--- src/rtl/network_link_buffer.sv ---
// Per-VC elastic buffer for one direction of a NoC link.
// Stop-and-go flow control upstream, round-robin re-injection downstream.
module network_link_buffer #(
   parameter int NetworkFlitWidth              = 16,
   parameter int NetworkFlitTypeWidth          = 2,
   parameter int NetworkBroadcastWidth         = 1,
   parameter int NetworkVirtualChannelIdWidth  = 1,
   parameter int NetworkNumberOfVirtualChannels = 2,
   parameter int BufferDepth                   = 4,
   parameter int GoSlack                       = 2,
   localparam int DataWidth = NetworkFlitWidth + NetworkFlitTypeWidth
                            + NetworkBroadcastWidth + NetworkVirtualChannelIdWidth
) (
   input  logic                                      clk_network_i,
   input  logic                                      rst_network_i,
   input  logic                                      network_valid_i,
   input  logic [DataWidth-1:0]                      network_data_i,
   output logic [NetworkNumberOfVirtualChannels-1:0] network_go_o,
   output logic                                      network_valid_o,
   output logic [DataWidth-1:0]                      network_data_o,
   input  logic [NetworkNumberOfVirtualChannels-1:0] network_go_i,
   output logic                                      overflow_o
);

   localparam int NumVc = NetworkNumberOfVirtualChannels;
   localparam int VcW   = NetworkVirtualChannelIdWidth;
   localparam int PtrW  = $clog2(BufferDepth);
   localparam int CntW  = $clog2(BufferDepth) + 1;
   localparam int IdxW  = (NumVc > 1) ? $clog2(NumVc) : 1;

   logic [DataWidth-1:0] mem [NumVc][BufferDepth];
   logic [PtrW-1:0]      wptr [NumVc];
   logic [PtrW-1:0]      rptr [NumVc];
   logic [CntW-1:0]      count [NumVc];
   logic [CntW-1:0]      occ_next [NumVc];

   logic [IdxW-1:0]  last_grant;
   logic [IdxW-1:0]  grant;
   logic [IdxW-1:0]  wr_vc;
   logic             grant_valid;
   logic             wr_en;
   logic             in_range;
   logic [NumVc-1:0] cand;
   logic [NumVc-1:0] go_next;

   assign wr_vc    = network_data_i[IdxW-1:0];
   assign in_range = int'(network_data_i[VcW-1:0]) < NumVc;

   // A VC competes when it holds a flit and downstream lets it go.
   always_comb begin
      cand = '0;
      for (int v = 0; v < NumVc; v++) begin
         cand[v] = (count[v] != '0) && network_go_i[v];
      end
   end

   // Round-robin pick starting just after the previous winner.
   always_comb begin
      logic [IdxW-1:0] idx;
      grant_valid = 1'b0;
      grant       = '0;
      idx         = '0;
      for (int i = 1; i <= NumVc; i++) begin
         idx = IdxW'((int'(last_grant) + i) % NumVc);
         if (!grant_valid && cand[idx]) begin
            grant_valid = 1'b1;
            grant       = idx;
         end
      end
   end

   // Accept a flit if its VC exists and has room, counting a same-cycle pop.
   always_comb begin
      wr_en = 1'b0;
      if (network_valid_i && in_range) begin
         if (count[wr_vc] < CntW'(BufferDepth)) begin
            wr_en = 1'b1;
         end else if (grant_valid && grant == wr_vc) begin
            wr_en = 1'b1;
         end
      end
   end

   // Next occupancy per VC and the go that follows from it.
   always_comb begin
      go_next = '0;
      for (int v = 0; v < NumVc; v++) begin
         occ_next[v] = count[v]
                     + CntW'(wr_en && wr_vc == IdxW'(v))
                     - CntW'(grant_valid && grant == IdxW'(v));
         go_next[v]  = (BufferDepth - int'(occ_next[v])) > GoSlack;
      end
   end

   // Flit storage; contents need no reset since pointers define validity.
   always_ff @(posedge clk_network_i) begin
      if (!rst_network_i && wr_en) begin
         mem[wr_vc][wptr[wr_vc]] <= network_data_i;
      end
   end

   // Pointers, counters, output register, go and sticky overflow.
   always_ff @(posedge clk_network_i) begin
      if (rst_network_i) begin
         for (int v = 0; v < NumVc; v++) begin
            wptr[v]  <= '0;
            rptr[v]  <= '0;
            count[v] <= '0;
         end
         last_grant      <= IdxW'(NumVc - 1);
         network_go_o    <= '0;
         network_valid_o <= 1'b0;
         network_data_o  <= '0;
         overflow_o      <= 1'b0;
      end else begin
         for (int v = 0; v < NumVc; v++) begin
            count[v] <= occ_next[v];
         end
         if (wr_en) begin
            wptr[wr_vc] <= wptr[wr_vc] + 1'b1;
         end
         if (grant_valid) begin
            rptr[grant]    <= rptr[grant] + 1'b1;
            last_grant     <= grant;
            network_data_o <= mem[grant][rptr[grant]];
         end
         network_valid_o <= grant_valid;
         network_go_o    <= go_next;
         if (network_valid_i && !wr_en) begin
            overflow_o <= 1'b1;
         end
      end
   end

endmodule

--- config.mk ---
export PLATFORM = ihp-sg13g2
export DESIGN_NAME = network_link_buffer
export DESIGN_NICKNAME = d
export VERILOG_FILES = /design/src/rtl/network_link_buffer.sv
export SDC_FILE = /design/constraint.sdc
export NUM_CORES = 1
export LEC_CHECK = 0
export BUFFER_PORTS_ARGS = -buffer_cell sg13g2_buf_4
export CORE_UTILIZATION = 57
export DETAILED_ROUTE_END_ITERATION = 10
export GPL_ROUTABILITY_DRIVEN = 0
export MAX_ROUTING_LAYER = Metal4
export PLACE_DENSITY = 0.79
export SKIP_CTS_REPAIR_TIMING = 1
export SYNTH_ARGS = -nofsm -noshare
export SYNTH_HDL_FRONTEND = slang
export SYNTH_SLANG_ARGS = --single-unit
--- constraint.sdc ---
create_clock -name clk_network_i -period 3.25 [get_ports clk_network_i]
set_clock_uncertainty 0.1 [all_clocks]
set_input_delay 0.325 -clock clk_network_i [delete_from_list [all_inputs] [get_ports clk_network_i]]
set_output_delay 0.325 -clock clk_network_i [all_outputs]
set_load 0.03 [all_outputs]
; Word level (Yosys, flattened, before mapping)
; Memories as Yosys holds them, arrays and structs flattened.
; Index checks and enable logic that the tools add are counted.
[word_totals]
n_memories = 4
register_bits = 25
output_inout_bits = 24
in_bits = 25
ram_bits = 174
[mem_list]
columns = name, depth, word_bits, read_ports, rd_clocked_by_memory_dff, write_ports, line
row1 = mem, 2, 80, 1, 0, 1, 31  ; logic [DataWidth-1:0] mem [NumVc][BufferDepth];
row2 = count, 2, 3, 3, 0, 2, 34  ; logic [CntW-1:0] count [NumVc];
row3 = rptr, 2, 2, 1, 0, 2, 33  ; logic [PtrW-1:0] rptr [NumVc];
row4 = wptr, 2, 2, 1, 0, 2, 32  ; logic [PtrW-1:0] wptr [NumVc];
[op_classes]
eq_ne = 1
n_bitwise = 6
magnitude_cmp = 8
n_addsub = 10
mux = 35
n_reduce_logical = 18
[ops]
columns = cell, n
row1 = two-way mux 80 bit, 1
row2 = two-way mux 20 bit, 3
row3 = binary-select mux 20 bit (select 2 bit), 1
row4 = demux 20 bit (select 2 bit), 1
row5 = two-way mux 1 bit, 25
row6 = logical AND 1 bit, 11
row7 = > comparator 4 x 3 -> 1 bit (second input constant), 2
row8 = subtractor 3 x 3 -> 4 bit (first input constant), 2
row9 = adder 3 x 1 -> 3 bit, 2
row10 = greater-or-equal comparator 3 bit (second input constant), 2
row11 = two-way mux 3 bit, 2
row12 = NOT 2 -> 3 bit, 2
row13 = nonzero test 3 bit, 2
row14 = subtractor 3 x 1 -> 3 bit, 2
row15 = adder 2 x 1 -> 2 bit (second input constant), 2
row16 = less-than comparator 1 x 2 -> 1 bit (second input constant), 2
row17 = two-way mux 2 bit, 2
row18 = OR reduction 2 bit, 2
row19 = logical NOT 1 bit, 3
row20 = less-than comparator 3 x 1 -> 1 bit (second input constant), 1
row21 = less-than comparator 3 bit (second input constant), 1
row22 = adder 1 bit (second input constant), 2
row23 = NOT 1 bit, 2
row24 = OR 1 bit, 2
row25 = equality test 1 bit, 1

; Depth between registers and ports, before layout
; Gate-level depths: netlist of the first run.
; An unclocked memory read counts as a cell.
[depth]
depth_word = 19
depth_mapped = 10
ltp_nobuf = 5

; Worst setup path before layout of the first run
; OpenSTA, ideal clock, no wires.
[synth_path]
kind = input -> register
from = in network_go_i[1]
to = mem mem[0][10] (netlist name)
setup_ps = 122
path_slack_ps = 1712
cell_stages = 8
n_path_buf = 3
t_required_ps = 3028
arrival_time_ps = 1316
cell_sequence = buf_1 nor2b_1 a21o_1 buf_1 a21oi_2 and3_1 buf_2 mux2_1
[synth_between]
elab_chain_cells = 15
word_cells_on_any_way = 19
cone_classes = 1 x eq/ne / 13 x mux / 5 x reduce/logical
[synth_lines]
columns = item, line
row1 = "start, declared", 21  ; input logic [NetworkNumberOfVirtualChannels-1:0] network_go_i,
row2 = logical AND 1 bit (*), 53  ; cand[v] = (count[v] != '0) && network_go_i[v];
row3 = two-way mux 1 bit (implied by the code) (2 in a row), 65  ; if (!grant_valid && cand[idx]) begin
row4 = two-way mux 1 bit, 65
row5 = logical NOT 1 bit, 65
row6 = logical AND 1 bit, 65
row7 = two-way mux 1 bit, 65
row8 = equality test 1 bit, 78  ; end else if (grant_valid && grant == wr_vc) begin
row9 = logical AND 1 bit (*), 78
row10 = two-way mux 1 bit (*), 78
row11 = two-way mux 1 bit (*), 76  ; if (count[wr_vc] < CntW'(BufferDepth)) begin
row12 = two-way mux 1 bit (*), 75  ; if (network_valid_i && in_range) begin
row13 = logical AND 1 bit (*), 97  ; if (!rst_network_i && wr_en) begin
row14 = two-way mux 1 bit (*), 97
row15 = two-way mux 80 bit (implied by the code) (*), 98  ; mem[wr_vc][wptr[wr_vc]] <= network_data_i;
row16 = "end, declared", 31
; Every way passes the cells marked *; elsewhere a longest branch is shown, timed or not. The select of a mux whose other input is x is not followed.

==> results of run 1 <==
[layer usage]
metal,vias up,GRT usage,share of wire
Metal4,0,0.00174,0.030
Metal2,3488,0.247,0.51
Metal5,-,-,0
Metal1,3891,-,-
Metal3,187,0.169,0.46
[worst paths after layout]
check	start	to	slack (ns)
setup / recovery	count[0][0]	mem[1][33]	1.04
hold / removal	network_data_i[4]	mem[0][44]	0.07
setup reg to reg	count[0][0]	mem[1][33]	1.04
hold reg to reg	mem[0][60]	mem[0][60]	0.18
[synth_stat cells (all sizes together)]
cell type	count	area share
inv	30	0.0090
xnor2	7	0.0056
a221oi	23	0.018
buf	104	0.047
and4	1	0.00080
nor2	19	0.0076
nor3	3	0.0015
a21oi	70	0.035
or4	1	0.00080
and3	6	0.0042
a22oi	23	0.014
nand3b	2	0.0014
or2	2	0.00099
nand2b	25	0.012
nor4	2	0.0012
and2	4	0.0020
xor2	3	0.0024
a21o	3	0.0021
nand3	84	0.042
nand4	21	0.013
or3	2	0.0014
mux2	176	0.18
nand2	50	0.020
tiehi	1	0.00040
o21ai	48	0.024
dfrbpq	199	0.53
nor2b	50	0.025
[registers in the layout, summed over array words and instances, names as in the netlist]
name	count
count	6
last_grant	1
mem	160
network_data_o	20
network_go_o	2
network_valid_o	1
overflow_o	1
rptr	4
wptr	4
[cell type report]
class / count / share of cell area
inverters: 30 / 0.00753
tie cells: 199 / 0.0666
multi-input cells: 625 / 0.344
repair buffers: 133 / 0.0606
flip-flops and latches: 199 / 0.450
clock buffers: 49 / 0.0694
clock inverters: 7 / 0.00176
[metrics by stage]
stage / setup slack (ns) / cell area (um2) / utilization / total power, mW / hold slack, ns
5_1_grt: 0.890 / 21700 / 0.698 / 8.20 / 0.0325
2_1_floorplan: 1.71 / 19700 / - / 5.18 / 0.152
6_report: 1.04 / 21700 / 0.698 / 7.90 / 0.0712
4_1_cts: 1.03 / 21700 / 0.698 / 7.91 / 0.0356
3_5_place_dp: 1.02 / 20100 / 0.649 / 5.68 / 0.168
3_3_place_gp: 1.07 / 20100 / 0.649 / 5.65 / 0.162
[cells by family (layout without fill, tap and decap cells)]
family | after synthesis | count (layout) | share of synthesized area
AOI/OAI and AO/OA | 167 | 167 | 0.0931
muxes | 176 | 176 | 0.175
and+or+nand+nor | 272 | 272 | 0.133
xor gates and xnor gates | 10 | 10 | 0.00796
other | 1 | 199 | 0.000398
DFF | 199 | 199 | 0.535
buffers and inverters | 134 | 219 | 0.0556
[power breakdown]
group / switching (mW) / internal (mW)
clock network: 0.748 / 1.47
registers: 0.236 / 3.94
logic: 0.856 / 0.653
total: 1.84 / 6.06
[worst reg2reg max path: stages (launching register included)]
cell	delay, ns
dfrbpq_1	0.21
or3_1	0.24
a221oi_1	0.25
and2_1	0.20
nand3b_1	0.59
buf_1	0.31
mux2_1	0.18
==> impl_metrics.env, run 1 <==
export IMPL_status="finished with violations"
export IMPL_failed_checks="max-fanout violations"
export IMPL_antenna_found_initial=0
export IMPL_diodes=0
export IMPL_grt_total_usage=0.142
export IMPL_cts_sinks=199
export IMPL_drive_gt1_frac=0.0789
export IMPL_whs_path_depth=2
export IMPL_hold_viol_final=0
export IMPL_first_pass_iters=4
export IMPL_route_metal4_wl_um=1040
export IMPL_setup_viol=0
export IMPL_cp_max_fo=8
export IMPL_drv_fanout=1
export IMPL_drcViolationCount=0
export IMPL_leakage_nw=728
export IMPL_max_cap_violations=0
export IMPL_reg2reg_depth=6
export IMPL_slowest_delay_ns=0.59
export IMPL_syn_cell_area_mm2=0.0182
export IMPL_mostFrequentLayoutCells="dfrbpq_1 (199), tiehi (199), mux2_1 (176)"
export IMPL_multi_input_area_mm2=0.00747
export IMPL_tns_ns=0
export IMPL_grt_max_degree=17
export IMPL_initial_core_util=0.587
export IMPL_finalNonFillerCells=1242
export IMPL_cp_start_kind="flip-flop"
export IMPL_max_freq_mhz=453
export IMPL_first_iter_violations=511
export IMPL_wl_metal3_um=15900
export IMPL_slew_headroom=0.720
export IMPL_insertion_delay_ns=0.38
export IMPL_min_path_type="in2reg"
export IMPL_wl_um=34400
export IMPL_required_ns=3.40
export IMPL_worst_path_buf_inv=1
export IMPL_cts_tree="done"
export IMPL_worstPathArrival_ns=2.36
export IMPL_ys_ff_latch=199
export IMPL_final_max_slew_viol_count=0
export IMPL_grt_pass1_vias=7829
export IMPL_cts_buffers=49
export IMPL_cpMaxStageDelayCell="nand3b_1"
export IMPL_fp_row_count=46
export IMPL_area_delta_synth_final_pct=18.9
export IMPL_core_area_mm2=0.0310
export IMPL_overflow=0
export IMPL_tightest_slew_ns=0.703
export IMPL_layout_nets=1262
export IMPL_rsz0062_at_grt="no"
export IMPL_clkTransAtPathRegs_ns=0.03
export IMPL_fillers=1387
export IMPL_vias=7566
export IMPL_nWellTaps=0
export IMPL_ir_drop_v=0.00821
export IMPL_cp_num_cells=6
export IMPL_ctsLongestPathBuffers=3
export IMPL_ys_types=30
export IMPL_grt_pass1_wl_um=54400
export IMPL_seq_area_mm2=0.00975
export IMPL_io_pins=49
export IMPL_wl_per_cell_um=27.7
export IMPL_cts_root_buffer="buf_8"
export IMPL_wl_metal2_um=17500
export IMPL_dp_hpwl_um=25400
export IMPL_dieArea_mm2=0.0457
export IMPL_worstSetupPathType="reg2reg"
export IMPL_period_needed_ns=2.21
export IMPL_cp_cell_sequence="or3_1 -> a221oi_1 -> and2_1 -> nand3b_1 -> buf_1 -> mux2_1"
export IMPL_endpoint_kind="flip-flop"
export IMPL_antenna_left=0
export IMPL_cp_top_family="simple AND/OR/NAND/NOR gates"
export IMPL_ys_seq_area_frac=0.535
export IMPL_avgSynthCellArea_um2=19.0
export IMPL_place_inst=1186
export IMPL_power_density_mw_per_mm2=364
export IMPL_fp_dieH_um=214
export IMPL_yosys_warnings=1
export IMPL_io_buffers=48
export IMPL_post_route_period_util=0.679
export IMPL_syn_inst=959
export IMPL_vias_per_cell=6.09
export IMPL_die_x_um=214
export IMPL_htree_levels=5
(Power assumes the default switching activity.)
==> run 2, diff against run 1 <==
==> constraint.sdc (replaced) <==
create_clock -name clk_network_i -period 2.2 [get_ports clk_network_i]
set_clock_uncertainty 0.1 [all_clocks]
set_input_delay 0.22 -clock clk_network_i [delete_from_list [all_inputs] [get_ports clk_network_i]]
set_output_delay 0.22 -clock clk_network_i [all_outputs]
set_load 0.03 [all_outputs]
==> impl_metrics.env, run 2 (same netlist as run 1, synthesis figures left out) <==
export IMPL_cts_tree="done"
export IMPL_diodes=0
export IMPL_placed_area_mm2=0.0203
export IMPL_failed_checks="max-fanout violations"
export IMPL_area_delta_synth_final_pct=21.5
export IMPL_wl_metal2_um=16900
export IMPL_r2r_end="mem[1][49]"
export IMPL_period_needed_ns=1.94
export IMPL_die_x_um=214
export IMPL_grt_use_metal4=0.00270
export IMPL_cts_root_buffer="buf_8"
export IMPL_grt_use_metal3=0.179
export IMPL_wl_metal3_um=16500
export IMPL_overflow=0
export IMPL_first_iter_violations=404
export IMPL_ir_drop_v=0.00804
export IMPL_core_area_mm2=0.0310
export IMPL_pre_cts_ws_ns=0.288
export IMPL_finalWorstSetupSlack_ns=0.257
export IMPL_first_pass_iters=4
export IMPL_max_freq_mhz=515
export IMPL_switchingPower_mw=2.74
export IMPL_min_path_type="in2reg"
export IMPL_ctsLongestPathBuffers=3
export IMPL_io_buffers=48
export IMPL_dieArea_mm2=0.0457
export IMPL_clockPowerShare=0.280
export IMPL_dp_hpwl_um=25500
export IMPL_status="finished with violations"
export IMPL_layout_nets=1292
export IMPL_power_mw=11.7
export IMPL_vias_per_cell=6.04
export IMPL_setup_viol=0
export IMPL_fillers=1369
export IMPL_initial_core_util=0.587
export IMPL_clkTransAtPathRegs_ns=0.03
export IMPL_antenna_found_initial=0
export IMPL_fp_row_count=46
export IMPL_drv_fanout=1
export IMPL_cp_endpoint="mem[1][49]"
export IMPL_insertion_delay_ns=0.38
export IMPL_rr_startpoint="count[0][0]"
export IMPL_r2r_slack_ns=0.26
export IMPL_hold_viol_final=0
export IMPL_endpoint_kind="flip-flop"
export IMPL_seq_power_share=0.526
export IMPL_cts_buffers=49
export IMPL_max_cap_violations=0
export IMPL_io_pins=49
export IMPL_vias=7688
export IMPL_cp_start_kind="flip-flop"
export IMPL_grt_pass1_vias=8059
export IMPL_p_int_mw=9.00
export IMPL_nWellTaps=0
export IMPL_p_comb_frac=0.194
export IMPL_slew_headroom=0.754
export IMPL_swShare=0.234
export IMPL_leakage_nw=705
export IMPL_antenna_left=0
export IMPL_cts_sinks=199
export IMPL_drcViolationCount=0
export IMPL_worstSetupPathType="reg2reg"
export IMPL_required_ns=2.36
export IMPL_route_metal4_wl_um=1270
export IMPL_hold_ws_ns=0.0452
export IMPL_drive_gt1_frac=0.0849
export IMPL_wl_um=34700
export IMPL_tightest_slew_ns=0.618
export IMPL_critPathLaunch="count[0][0]"
export IMPL_grt_pass1_wl_um=54400
export IMPL_tns_ns=0
export IMPL_use_metal2=0.235
export IMPL_wl_per_cell_um=27.3
export IMPL_post_route_period_util=0.883
export IMPL_cp_max_fo=8
export IMPL_grt_busiest_layer="Metal2"
export IMPL_largest_reg_flops=160
export IMPL_grt_total_usage=0.142
export IMPL_power_density_mw_per_mm2=530
export IMPL_fp_dieH_um=214
export IMPL_rsz0062_at_grt="no"
export IMPL_reg2reg_depth=6
export IMPL_final_max_slew_viol_count=0
export IMPL_mostFrequentLayoutCells="dfrbpq_1 (199), tiehi (199), mux2_1 (176)"
export IMPL_htree_levels=5
export IMPL_final_area_mm2=0.0222
export IMPL_grt_max_degree=17
export IMPL_worstPathArrival_ns=2.10
run 2: cell count changes in the layout (fill, tap and decap cells not counted):
cell,delta
buf_2,+5
buf_4,+2
dlygate4sd3_1,+20
buf_8,+3
run 2: area by class of cell:
| cell class | count | area (um2) | area share |
|---|---|---|---|
| Timing Repair Buffer | 163 | 1790 | 0.0806 |
| Tie cell | 199 | 1440 | 0.0652 |
| Clock inverter | 7 | 38.1 | 0.00172 |
| Sequential cell | 199 | 9750 | 0.440 |
| Inverter | 30 | 163 | 0.00737 |
| Multi-Input combinational cell | 625 | 7470 | 0.337 |
| Clock buffer | 49 | 1500 | 0.0679 |
run 2: worst max-delay path, stage by stage, from the launching register on:
cell and delay, ns:
dfrbpq_1 0.21, or3_1 0.24, a221oi_1 0.26, and2_1 0.21
nand3b_1 0.32, buf_1 0.29, mux2_1 0.19
run 2: worst min path at each step:
stage	slack, ns	from	cells after the start	endpoint
after floorplan	0.15	mem[0][60]	1	mem[0][60]
after global placement	0.16	mem[0][60]	1	mem[0][60]
after detailed placement	0.16	mem[0][60]	1	mem[0][60]
final	0.05	network_data_i[0]	4	overflow_o
after global routing	0.03	network_valid_i	4	overflow_o
after CTS	-0.10	rst_network_i	2	count[1][1]
run 2: per-stage QoR:
step           instances   util
2_1_floorplan       1157      -
3_3_place_gp        1196  0.653
3_5_place_dp        1196  0.653
4_1_cts             1252  0.703
5_1_grt             1272  0.713
6_report            1272  0.713
run 2: power by group through the flow:
| stage | registers [mW] | clock network, mW | logic, mW |
|---|---|---|---|
| detailed placement | 6.21 | 0 | 2.22 |
| global placement | 6.20 | 0 | 2.18 |
| global route | 6.23 | 3.45 | 2.49 |
| floorplan | 6.20 | 0 | 1.46 |
| CTS | 6.17 | 3.29 | 2.25 |
| finish | 6.17 | 3.29 | 2.28 |
run 2: metal layers:
metal	vias up	share of wire
Metal1	3955	-
Metal2	3498	0.49
Metal3	235	0.48
Metal4	0	0.037
Metal5	-	0
==> run 3, diff against run 2 <==
--- a/config.mk
+++ b/config.mk
@@ -6,10 +6,10 @@
 export NUM_CORES = 1
 export LEC_CHECK = 0
 export BUFFER_PORTS_ARGS = -buffer_cell sg13g2_buf_4
+export CORE_ASPECT_RATIO = 0.9
 export CORE_UTILIZATION = 57
 export DETAILED_ROUTE_END_ITERATION = 10
 export GPL_ROUTABILITY_DRIVEN = 0
-export MAX_ROUTING_LAYER = Metal4
 export PLACE_DENSITY = 0.79
 export SKIP_CTS_REPAIR_TIMING = 1
 export SYNTH_ARGS = -nofsm -noshare
==> impl_metrics.env, run 3 (same netlist as run 1, synthesis figures left out) <==
export IMPL_status="finished with violations"
export IMPL_failed_checks="max-fanout violations"
export IMPL_tightest_slew_ns=0.576
export IMPL_r2r_slack_ns=0.39
export IMPL_grt_max_degree=17
export IMPL_first_pass_iters=4
export IMPL_initial_core_util=0.583
export IMPL_final_area_mm2=0.0221
export IMPL_wl_metal2_um=17500
export IMPL_fillers=1366
export IMPL_required_ns=2.35
export IMPL_rsz0062_at_grt="no"
export IMPL_drive_gt1_frac=0.0865
export IMPL_dieArea_mm2=0.0458
export IMPL_wl_um=35100
export IMPL_nWellTaps=0
export IMPL_worstSetupPathType="reg2reg"
export IMPL_cts_root_buffer="buf_8"
export IMPL_io_pins=49
export IMPL_max_cap_violations=0
export IMPL_wl_metal3_um=16300
export IMPL_wl_per_cell_um=27.6
export IMPL_r2r_end="network_data_o[8]"
export IMPL_mostFrequentLayoutCells="dfrbpq_1 (199), tiehi (199), mux2_1 (176)"
export IMPL_antenna_found_initial=0
export IMPL_min_to="overflow_o"
export IMPL_multi_input_area_mm2=0.00747
export IMPL_largest_reg_flops=160
export IMPL_min_from="network_data_i[0]"
export IMPL_leakage_nw=728
export IMPL_power_density_mw_per_mm2=530
export IMPL_drcViolationCount=0
export IMPL_io_buffers=48
export IMPL_ir_drop_v=0.00695
export IMPL_vias_per_cell=6.03
export IMPL_cp_cell_sequence="or3_1 -> buf_1 -> a22oi_1 -> buf_1 -> nand2b_1 -> nand3_1 -> o21ai_1"
export IMPL_fp_row_count=44
export IMPL_pre_cts_ws_ns=0.313
export IMPL_seq_area_mm2=0.00975
export IMPL_route_metal4_wl_um=1370
export IMPL_area_delta_synth_final_pct=21.3
export IMPL_power_mw=11.7
export IMPL_post_route_period_util=0.825
export IMPL_htree_levels=5
export IMPL_cts_tree="done"
export IMPL_cts_buffers=49
export IMPL_cts_sinks=199
export IMPL_final_max_slew_viol_count=0
export IMPL_diodes=0
export IMPL_setup_viol=0
export IMPL_worstPathArrival_ns=1.96
export IMPL_first_iter_violations=529
export IMPL_core_area_mm2=0.0313
export IMPL_layout_nets=1291
export IMPL_grt_pass1_wl_um=54800
export IMPL_die_x_um=224
export IMPL_slowest_delay_ns=0.39
export IMPL_period_needed_ns=1.81
export IMPL_reg2reg_depth=7
export IMPL_critPathMostFrequentCell="buf_1"
export IMPL_insertion_delay_ns=0.37
export IMPL_overflow=0
export IMPL_finalWorstSetupSlack_ns=0.385
export IMPL_ctsLongestPathBuffers=3
export IMPL_whs_path_depth=4
export IMPL_rr_startpoint="count[0][0]"
export IMPL_cpMaxStageDelayCell="a22oi_1"
export IMPL_endpoint_kind="flip-flop"
export IMPL_post_route_util=0.707
export IMPL_slew_headroom=0.770
export IMPL_antenna_left=0
export IMPL_clkTransAtPathRegs_ns=0.03
export IMPL_grt_total_usage=0.103
export IMPL_vias=7668
export IMPL_hold_viol_final=0
export IMPL_cp_start_kind="flip-flop"
export IMPL_fp_dieH_um=205
export IMPL_cp_max_fo=8
export IMPL_dp_hpwl_um=25700
export IMPL_drv_fanout=1
export IMPL_placed_area_mm2=0.0202
export IMPL_min_path_type="in2reg"
export IMPL_tns_ns=0
export IMPL_grt_pass1_vias=7821
export IMPL_max_freq_mhz=551
-- run 3: cell count changes in the layout (fill, tap and decap cells not counted), sizes merged --
cell / delta
buf: -1
-- run 3: worst max-delay path by stage --
stage / endpoint / slack [ns] / depth (start not counted) / start
2_1_floorplan: mem[0][10] / 0.70 / 9 / count[1][0]
3_3_place_gp: mem[0][47] / 0.36 / 8 / network_go_i[0]
3_5_place_dp: mem[0][47] / 0.31 / 8 / network_go_i[0]
4_1_cts: network_data_o[8] / 0.41 / 7 / count[0][0]
5_1_grt: network_data_o[10] / 0.29 / 7 / count[0][0]
6_report: network_data_o[8] / 0.39 / 7 / count[0][0]
-- run 3: per-stage QoR --
step	hold slack, ns	cells
global placement	0.162	1195
CTS	-0.116	1251
detailed placement	0.165	1195
floorplan	0.152	1157
finish	0.0493	1271
global route	0.0263	1271
-- run 3: report_power, final --
part	total (mW)	internal, mW	switching [mW]
combinational	2.29	0.996	1.29
sequential	6.17	5.82	0.351
clock	3.27	2.17	1.10
-- run 3: final cells by class --
cell class,instances,share of cell area
clock buffers,49,0.0680
inverters,30,0.00738
clock inverters,7,0.00172
repair buffers,162,0.0791
multi-input cells,625,0.338
flip-flops and latches,199,0.441
tie cells,199,0.0653
-- run 3: worst max-delay path: cells and delay by family, from the launching register on --
kind                   cells  cell delay (ns)
buffers and inverters      2             0.49
AND/OR/NAND/NOR            3             0.40
AO/OA/AOI/OAI              2             0.47
flip-flops                 1             0.22
-- run 3: routing by layer --
layer | up-vias | GRT usage | share of wire
Metal1 | 3954 | - | -
Metal2 | 3452 | 0.247 | 0.50
Metal3 | 258 | 0.172 | 0.46
Metal4 | 4 | 0.000870 | 0.039
Metal5 | - | 0 | 0.00048
